===== src/rtl/tmvp_operand_streamer.sv =====
// rtl/tmvp_operand_streamer.sv - ping-pong row/vector buffer feeding the TMVP multiplier stream
module tmvp_operand_streamer #(
    parameter int N          = 16,
    parameter int DATA_WIDTH = 8,
    parameter int ADDR_WIDTH = $clog2(2*N)
) (
    input  logic                  clk,
    input  logic                  reset,
    input  logic                  wr_en,
    input  logic                  wr_sel,
    input  logic [ADDR_WIDTH-1:0] wr_addr,
    input  logic [DATA_WIDTH-1:0] wr_data,
    input  logic                  commit,
    input  logic                  stall,
    output logic                  wr_full,
    output logic [DATA_WIDTH-1:0] m_axis_tdata_row,
    output logic [DATA_WIDTH-1:0] m_axis_tdata_vec,
    output logic                  m_axis_tvalid,
    output logic                  busy,
    output logic                  problem_done
);

    // Vector index width; the vector buffer has N entries.
    localparam int VW = (N > 1) ? $clog2(N) : 1;
    localparam logic [ADDR_WIDTH-1:0] ROW_LAST = ADDR_WIDTH'(2*N-2);
    localparam logic [ADDR_WIDTH-1:0] VEC_LAST = ADDR_WIDTH'(N-1);

    typedef enum logic {IDLE, STREAM} state_t;

    // Two banks: the host fills bank wbank while bank rbank streams.
    logic [DATA_WIDTH-1:0] row_mem [2][2*N-1];
    logic [DATA_WIDTH-1:0] vec_mem [2][N];

    state_t                state;
    logic [ADDR_WIDTH-1:0] cnt;
    logic [1:0]            pending;
    logic [1:0]            pending_nxt;
    logic                  wbank;
    logic                  rbank;
    logic                  commit_ok;
    logic                  release_bank;

    assign wr_full      = (pending == 2'd2);
    assign busy         = (state == STREAM) || (pending != 2'd0);
    assign commit_ok    = commit && !wr_full;
    // The last beat of a problem hands its bank back to the writer.
    assign release_bank = (state == STREAM) && !stall && (cnt == ROW_LAST);

    // Pending-bank count; a commit and a release on the same edge cancel out.
    always_comb begin
        pending_nxt = pending;
        if (commit_ok && !release_bank) begin
            pending_nxt = pending + 2'd1;
        end else if (release_bank && !commit_ok) begin
            pending_nxt = pending - 2'd1;
        end
    end

    // Host writes into the current write bank; buffer contents are deliberately not reset.
    always_ff @(posedge clk) begin
        if (wr_en && !wr_full) begin
            if (!wr_sel && (wr_addr <= ROW_LAST)) begin
                row_mem[wbank][wr_addr] <= wr_data;
            end
            if (wr_sel && (wr_addr <= VEC_LAST)) begin
                vec_mem[wbank][wr_addr[VW-1:0]] <= wr_data;
            end
        end
    end

    // Bank bookkeeping and the IDLE/STREAM beat sequencer with registered stream outputs.
    always_ff @(posedge clk or posedge reset) begin
        if (reset) begin
            state            <= IDLE;
            cnt              <= '0;
            pending          <= 2'd0;
            wbank            <= 1'b0;
            rbank            <= 1'b0;
            m_axis_tvalid    <= 1'b0;
            m_axis_tdata_row <= '0;
            m_axis_tdata_vec <= '0;
            problem_done     <= 1'b0;
        end else begin
            pending          <= pending_nxt;
            if (commit_ok) begin
                wbank <= ~wbank;
            end
            m_axis_tvalid    <= 1'b0;
            m_axis_tdata_row <= '0;
            m_axis_tdata_vec <= '0;
            problem_done     <= 1'b0;
            case (state)
                IDLE: begin
                    if (pending != 2'd0) begin
                        state <= STREAM;
                        cnt   <= '0;
                    end
                end
                STREAM: begin
                    if (!stall) begin
                        m_axis_tvalid    <= 1'b1;
                        m_axis_tdata_row <= row_mem[rbank][cnt];
                        // Vector beats past N-1 are zero padding for the Toeplitz tail.
                        m_axis_tdata_vec <= (cnt <= VEC_LAST) ? vec_mem[rbank][cnt[VW-1:0]] : '0;
                        if (cnt == ROW_LAST) begin
                            problem_done <= 1'b1;
                            rbank        <= ~rbank;
                            cnt          <= '0;
                            if (pending_nxt == 2'd0) begin
                                state <= IDLE;
                            end
                        end else begin
                            cnt <= cnt + 1'b1;
                        end
                    end
                end
                default: state <= IDLE;
            endcase
        end
    end

endmodule


===== config.mk =====
export PLATFORM = asap7
export DESIGN_NAME = tmvp_operand_streamer
export DESIGN_NICKNAME = d
export VERILOG_FILES = /design/src/rtl/tmvp_operand_streamer.sv
export SDC_FILE = /design/constraint.sdc
export NUM_CORES = 1
export LEC_CHECK = 0
export ABC_AREA = 1
export BUFFER_PORTS_ARGS = -buffer_cell BUFx2_ASAP7_75t_R
export CAP_MARGIN = 10
export CORE_MARGIN = 1.5
export CORE_UTILIZATION = 60
export CORNER = BC
export DETAILED_ROUTE_END_ITERATION = 16
export PLACE_DENSITY = 0.76
export SYNTH_ARGS = -nofsm -noshare
export SYNTH_HDL_FRONTEND = slang
export SYNTH_SLANG_ARGS = --single-unit

===== constraint.sdc =====
# times in ps, capacitances in fF
create_clock -name clk -period 391 [get_ports clk]
set_clock_uncertainty 5 [all_clocks]
set_input_delay 78.2 -clock clk [delete_from_list [all_inputs] [get_ports clk]]
set_output_delay 78.2 -clock clk [all_outputs]
set_load 1 [all_outputs]

==> reports/summary.md, run 1 <==
• finished, violations left — run status
• slew limit — violated checks
• 11.4 mV — Max VDD drop
• NAND2x1, DFFHQNx1, OA21x2 — most frequent cells in the layout
• 772 — number of DRC markers in iteration 0
• reg -> reg — classification of the worst setup path
• m_axis_tdata_vec[0]$_DFF_PP0_ — reg2reg end
• flop — crit end category
• false — RSZ-0062 raised after global routing
• 2.21% — M4 demand-to-capacity share in global routing
• 39 — IO Pins
• 2.64 microns — final routed wire length divided by cell count
• 0 — number of setup violations in the final report
• 19.3% — share of final-layout standard cells stronger than drive strength 1
• 0 — post-cts repair resize count
• 22 ps — flop2flop setup slack
• 780 — number of synthesized register bits
• -12.2% — Rel. slew slack
• flop — CP startpoint kind
• 3.59% — share of synthesized flip-flops with an asynchronous set or reset
• 952 sq um — core footprint
• 0.00115 sq mm — Total Die Area
• 12300 microns — wire length after detailed routing
• rbank$_DFFE_PP0P_ — worst r2r src
• in -> reg — worst hold path class
• 0.129 sq um — synthesized area divided by synthesized cell count
• 1 — total number of yosys warnings
• 8.02 — vias per std cell
• 60.4% — Initial Util
• 37208 — count of vias placed by the detailed router
• 0 — Diodes inserted
• 86.5 ps — setup slack after placement
• 3 — Max Root-Sink Buffers
• 31 — number of slew-limit violations in the final report
• 780 — clock net sink count
• 0 — CTS Hold Buffers Added
• 575 sq um — summed instance area of the synthesized netlist
• 97 — crit path max fanout
• 21.5 ps — PnR worst setup slack
• 0 — Post-CTS Repair Setup Buffers
• 31 — number of distinct library cells after synthesis
• 18700 mW/mm^2 — power density over the cells
• 369 ps — final critical path time including I/O delays and setup
• 0 ps — setup TNS
• 114 — row count
• BUFx8 — Clk Tree Root Cell
• M2 — layer with the highest usage
• 38 — input/output buffers
• built — TritonCTS clock tree
• 2710 MHz — Fmax
• 0 — maximum capacitance violations
• 0 — Final Hold Vio Count
• 75 ps — Max stage delay on crit path
• 4341 — Net count, final
• 7 — Critical Path Stages
• 7770 microns — detailed-placement wirelength estimate
• simple AND/OR/NAND/NOR gates — cell type group with the largest total delay on the critical path
• 0 — DRC violations left
• 25.7% — global routing M3 resource utilization
• 80 ps — insertion delay of the later-clocked pin in the worst-skew pair
• 0 — final antenna-violating net count
• 34.0 microns — chip width
• 7 — Worst Reg-to-Reg Cells
• 18500 microns — wire length of the first global-routing pass
• 0 — total congestion overflow
• BUFx6f > AND2x2 > AOI211x1 > AOI211x1 > AOI21x1 > NAND2x1 > AOI21x1 — crit path cell chain
• 40.0% — part of the Yosys area used for sequential elements
• 5054 — filler cell count in the final layout
• 40 — CTS Buf Count
• DFFHQNx1 — Primary FF master, synth
• 94.5% — fin crit share
• 32054 — number of global-route vias before repair
• 12.5% — all-layer global routing usage
• m_axis_tdata_vec[0]$_DFF_PP0_ — Critical path destination
• 31.5% — M2 Resource Use GR
• rbank$_DFFE_PP0P_ — worst setup path startpoint
• 427 ps — data arrival time of the critical path
• 4470 — instance count of the mapped netlist
• 98 — largest net degree at the start of global routing
• 380 nW — Leakage
• 14 ps — clock slew at the register clock pins of the worst setup and hold paths
• 0.580 — routability cong.
• 6 — first-pass iteration count of the detailed router
• NAND2x1 — leading cell type in the layout, fill and taps excluded
• 359 ps — Least-Margin Pin Slew
• 2 — count of H-tree levels built during CTS
• 448 ps — Req. time, crit path
• 34.0 microns — die height
• 1 — number of buffer and inverter stages on the critical path
• 2.03% — area growth from synthesis to layout
• 11.0 mW — Final Power
• DFFASRHQNx1 — Critical Path Slowest Stage Cell
-- area by class of cell --
class	instances	area, sq um	share of cell area, %
Tie cell	28	1.22	0.209
Tap cell	286	8.34	1.42
Sequential cell	780	230	39.2
Timing Repair Buffer	127	12.1	2.07
Multi-Input combinational cell	3058	305	52.0
Clock buffer	66	16.6	2.83
Clock inverter	8	0.758	0.129
Inverter	287	12.8	2.18
-- through the flow --
step | hold slack (ps) | util, % | cells | area [sq um]
after floorplan | 28.1 | - | 4497 | 576
after global placement | 28.9 | 59.8 | 4566 | 569
after detailed placement | 29.3 | 59.8 | 4566 | 569
after CTS | 20.1 | 61.6 | 4640 | 587
after global routing | 21.5 | 61.6 | 4640 | 587
final | 23.7 | 61.6 | 4640 | 587
-- cell usage after synthesis, types with 4 or more instances --
library cell  count  area share (%)
NOR2x1          403             6.1
OA211x2           5            0.10
AO21x1          434             6.6
INVx2             5           0.051
BUFx6f           13            0.33
NAND2x2          33            0.84
OR3x1             4           0.061
AND3x1           26            0.40
AND2x2          116             1.8
XOR2x2            4            0.11
AOI211x1         18            0.55
AND4x1            8            0.14
BUFx3            83             1.3
OA21x2          466             8.3
DFFASRHQNx1      28             1.8
BUFx2           238             3.0
NAND2x1         834              13
NAND3x1         127             3.5
INVx1           281             2.1
DFFHQNx1        752              38
OAI21x1         317             6.4
BUFx4             6            0.11
AOI21x1         258             5.2
-- logic make-up after synthesis --
family / synth area share, %
compound gates: 27.2
xor+xnor: 0.139
buf+inv: 7.00
flops: 40.0
other cells: 0.00761
simple gates: 25.7
-- power breakdown --
part	switching, mW	leakage, nW	total, mW	internal (mW)
combinational	2.97	256	4.70	1.74
clock	1.08	16.8	2.28	1.19
sequential	0.286	107	3.98	3.70
-- worst min-delay path by stage --
| stage | from | to | slack [ps] | cells after the start |
|---|---|---|---|---|
| 2_1_floorplan | row_mem[1][123]$_DFFE_PP_ | row_mem[1][123]$_DFFE_PP_ | 28 | 1 |
| 3_3_place_gp | row_mem[1][24]$_DFFE_PP_ | row_mem[1][24]$_DFFE_PP_ | 29 | 1 |
| 3_5_place_dp | row_mem[1][123]$_DFFE_PP_ | row_mem[1][123]$_DFFE_PP_ | 29 | 1 |
| 4_1_cts | wr_data[3] | row_mem[0][171]$_DFFE_PP_ | 20 | 2 |
| 5_1_grt | wr_data[3] | row_mem[0][171]$_DFFE_PP_ | 21 | 2 |
| 6_report | wr_data[3] | row_mem[0][171]$_DFFE_PP_ | 24 | 2 |
-- sequential cells by signal, summed over array words and instances (netlist names) --
signal	count
rbank	1
state	1
row_mem	496
vec_mem	256
pending	2
m_axis_tvalid	1
m_axis_tdata_row	8
m_axis_tdata_vec	8
problem_done	1
wbank	1
cnt	5
-- per-layer routing --
layer | wire length [microns] | up-vias
M2 | 4800 | 20824
M6 | 0 | 0
M1 | - | 14179
M7 | 0 | -
M3 | 6010 | 2068
M5 | 191 | 0
M4 | 1260 | 137
Note: power is estimated with default switching activity, not from simulation.
==> run 2, diff against run 1 <==
--- a/config.mk
+++ b/config.mk
@@ -12,7 +12,7 @@
 export CORE_UTILIZATION = 60
 export CORNER = BC
 export DETAILED_ROUTE_END_ITERATION = 16
-export PLACE_DENSITY = 0.76
+export PLACE_DENSITY = 0.79
 export SYNTH_ARGS = -nofsm -noshare
 export SYNTH_HDL_FRONTEND = slang
 export SYNTH_SLANG_ARGS = --single-unit
==> run 2 against run 1 <==
  * The run now ends clean
  * Maximum frequency is 12% higher
  * Sequential share of layout area about the same
  * Global-route usage decreased by 0.30 points
  * Setup slack improved by 39 ps
==> reports/summary.md, run 2 (synthesis gave the netlist of run 1 again) <==
• 23.0% — Rel. slew slack, +35 points
• 331 ps — final critical path time including I/O delays and setup, -38.5 ps
• 1 — number of buffer and inverter stages on the critical path, unchanged
• 4 — first-pass iteration count of the detailed router, -2
• 0.00115 sq mm — Total Die Area, unchanged
• 0 — final antenna-violating net count, unchanged
• 0 — post-cts repair resize count, unchanged
• 8.04 — vias per std cell, +0.30%
• built — TritonCTS clock tree
• 19.2% — share of final-layout standard cells stronger than drive strength 1, -0.037 points
• DFFASRHQNx1 — Critical Path Slowest Stage Cell
• simple AND/OR/NAND/NOR gates — cell type group with the largest total delay on the critical path
• 0.599 — routability cong., +3.2%
• 41 — CTS Buf Count, +2.5%
• 0 — number of slew-limit violations in the final report, -100%
• 82 — crit path max fanout, -15%
• 2 — count of H-tree levels built during CTS, unchanged
• 37302 — count of vias placed by the detailed router, +0.25%
• 2.16% — area growth from synthesis to layout
• 0 — maximum capacitance violations, unchanged
• finished clean — run status
• 780 — clock net sink count, unchanged
• 569 sq um — placement-stage cell area, about the same
• 11.0 mV — Max VDD drop, -2.9%
• BUFx6f > NAND2x1 > AND2x2 > AOI21x1 > NAND2x1 > OAI21x1 > NOR2x1 > OAI21x1 > NAND2x1 — crit path cell chain
• 38 — input/output buffers, unchanged
• reg -> reg — classification of the worst setup path
• 381 nW — Leakage, +0.24%
• stall — startpoint of the most critical hold path
• 0 — DRC violations left, unchanged
• 32181 — number of global-route vias before repair, +0.40%
• 0 ps — setup TNS, unchanged
• 496 — flip-flop count of the largest register, all copies and words added, unchanged
• 3020 MHz — Fmax, +12%
• 0 — total congestion overflow, unchanged
• 70 ps — Max stage delay on crit path, -5 ps
• row_mem — Top reg by flops
• NAND2x1 — cell repeated most along the worst path
• in -> reg — worst hold path class
• 305 sq um — area taken by multi-input logic gates, unchanged
• 0 — Post-CTS Repair Setup Buffers, unchanged
• 61.7% — final design utilization, +0.077 points
• 86 — largest net degree at the start of global routing, -12%
• 3 — Max Root-Sink Buffers, unchanged
• 230 sq um — Reg area, unchanged
• 2.60 microns — final routed wire length divided by cell count, -1.7%
• 5820 microns — Routed M3 length, -3.2%
• 12000 microns — wire length after detailed routing, -1.7%
• 384 ps — data arrival time of the critical path, -42 ps
• 11.0 mW — Final Power, +0.64%
• NAND2x1, DFFHQNx1, OA21x2 — most frequent cells in the layout
• flop — crit end category
• 16 ps — clock slew at the register clock pins of the worst setup and hold paths, about the same
• 444 ps — Req. time, crit path, -4 ps
• NAND2x1 — leading cell type in the layout, fill and taps excluded
• 4750 microns — routed length on M2, -1.1%
• 26.2 ps — hold slack, +2.50 ps
• M7 — top sig layer
• 247 ps — Least-Margin Pin Slew, -113 ps
• 7680 microns — detailed-placement wirelength estimate, -1.2%
• 84.6% — fin crit share, -9.9 points
• 5017 — filler cell count in the final layout, -0.73%
• 39 — IO Pins, unchanged
• 34.0 microns — die height, unchanged
• 18200 microns — wire length of the first global-routing pass, -1.5%
• flop — CP startpoint kind
• 1260 microns — M4 wirelength from detailed routing, +0.16%
• 0 — Final Hold Vio Count, unchanged
• 34.0 microns — chip width, unchanged
• false — RSZ-0062 raised after global routing
• 79 ps — insertion delay of the later-clocked pin in the worst-skew pair, about the same
• 12.2% — all-layer global routing usage, -0.30 points
• 4341 — Net count, final, unchanged
• 60.4% — Initial Util, unchanged
• 824 — number of DRC markers in iteration 0, +6.7%
• 952 sq um — core footprint, unchanged
• 18800 mW/mm^2 — power density over the cells, +0.52%
• rbank$_DFFE_PP0P_ — worst r2r src
• BUFx8 — Clk Tree Root Cell
• 0 — number of setup violations in the final report, unchanged
• 0 — Diodes inserted, unchanged
• 0 — CTS Hold Buffers Added, unchanged
• 114 — row count, unchanged
• rbank$_DFFE_PP0P_ — worst setup path startpoint
• 587 sq um — final instance area, +0.12%
-- run 2: cell count changes in the layout (fill, tap and decap cells not counted), sizes merged --
| cell | previous run | this run |
|---|---|---|
| BUF | 193 | 191 |
-- run 2: path summary, 6_finish.rpt --
kind                                                 endpoint  slack (ps)  cells after the start
worst max register to register  m_axis_tdata_row[4]$_DFF_PP0_          60                      9
max in group asynchronous       m_axis_tdata_row[5]$_DFF_PP0_         293                      2
worst min-delay path                       cnt[4]$_DFFE_PP0P_          26                      3
worst min register to register       row_mem[1][94]$_DFFE_PP_          29                      1
worst max-delay path            m_axis_tdata_row[4]$_DFF_PP0_          60                      9
min in group asynchronous       m_axis_tdata_vec[6]$_DFF_PP0_          44                      2
-- run 2: worst min-delay path, cell delays in order --
cell and delay [ps]:
BUFx2 12, AOI21x1 11, AO21x1 16
-- run 2: cell type report --
type                    count  area share, %
clock inverters             8          0.112
repair buffers            126           2.05
flip-flops and latches    780           39.1
well taps                 286           1.42
multi-input cells        3058           51.9
tie cells                  28          0.209
clock buffers              65           2.99
inverters                 287           2.17
-- run 2: layer usage --
metal | vias to the layer above | GRT usage [%]
M1 | 14177 | -
M3 | 2127 | 24.7
M6 | 4 | 0
M2 | 20844 | 31.2
M5 | 4 | 1.64
M7 | - | 0
M4 | 146 | 1.90
-- run 2: through the flow --
stage          setup slack, ps  std cells
4_1_cts                   88.5       4638
3_3_place_gp              85.9       4565
6_report                  60.1       4638
2_1_floorplan              142       4497
3_5_place_dp              82.3       4565
5_1_grt                   60.0       4638
-- run 2: where the power goes --
group	internal (mW)	switching [mW]	leakage (nW)
logic	1.73	2.96	256
clock network	1.27	1.08	17.8
registers	3.70	0.285	107
total	6.70	4.33	381
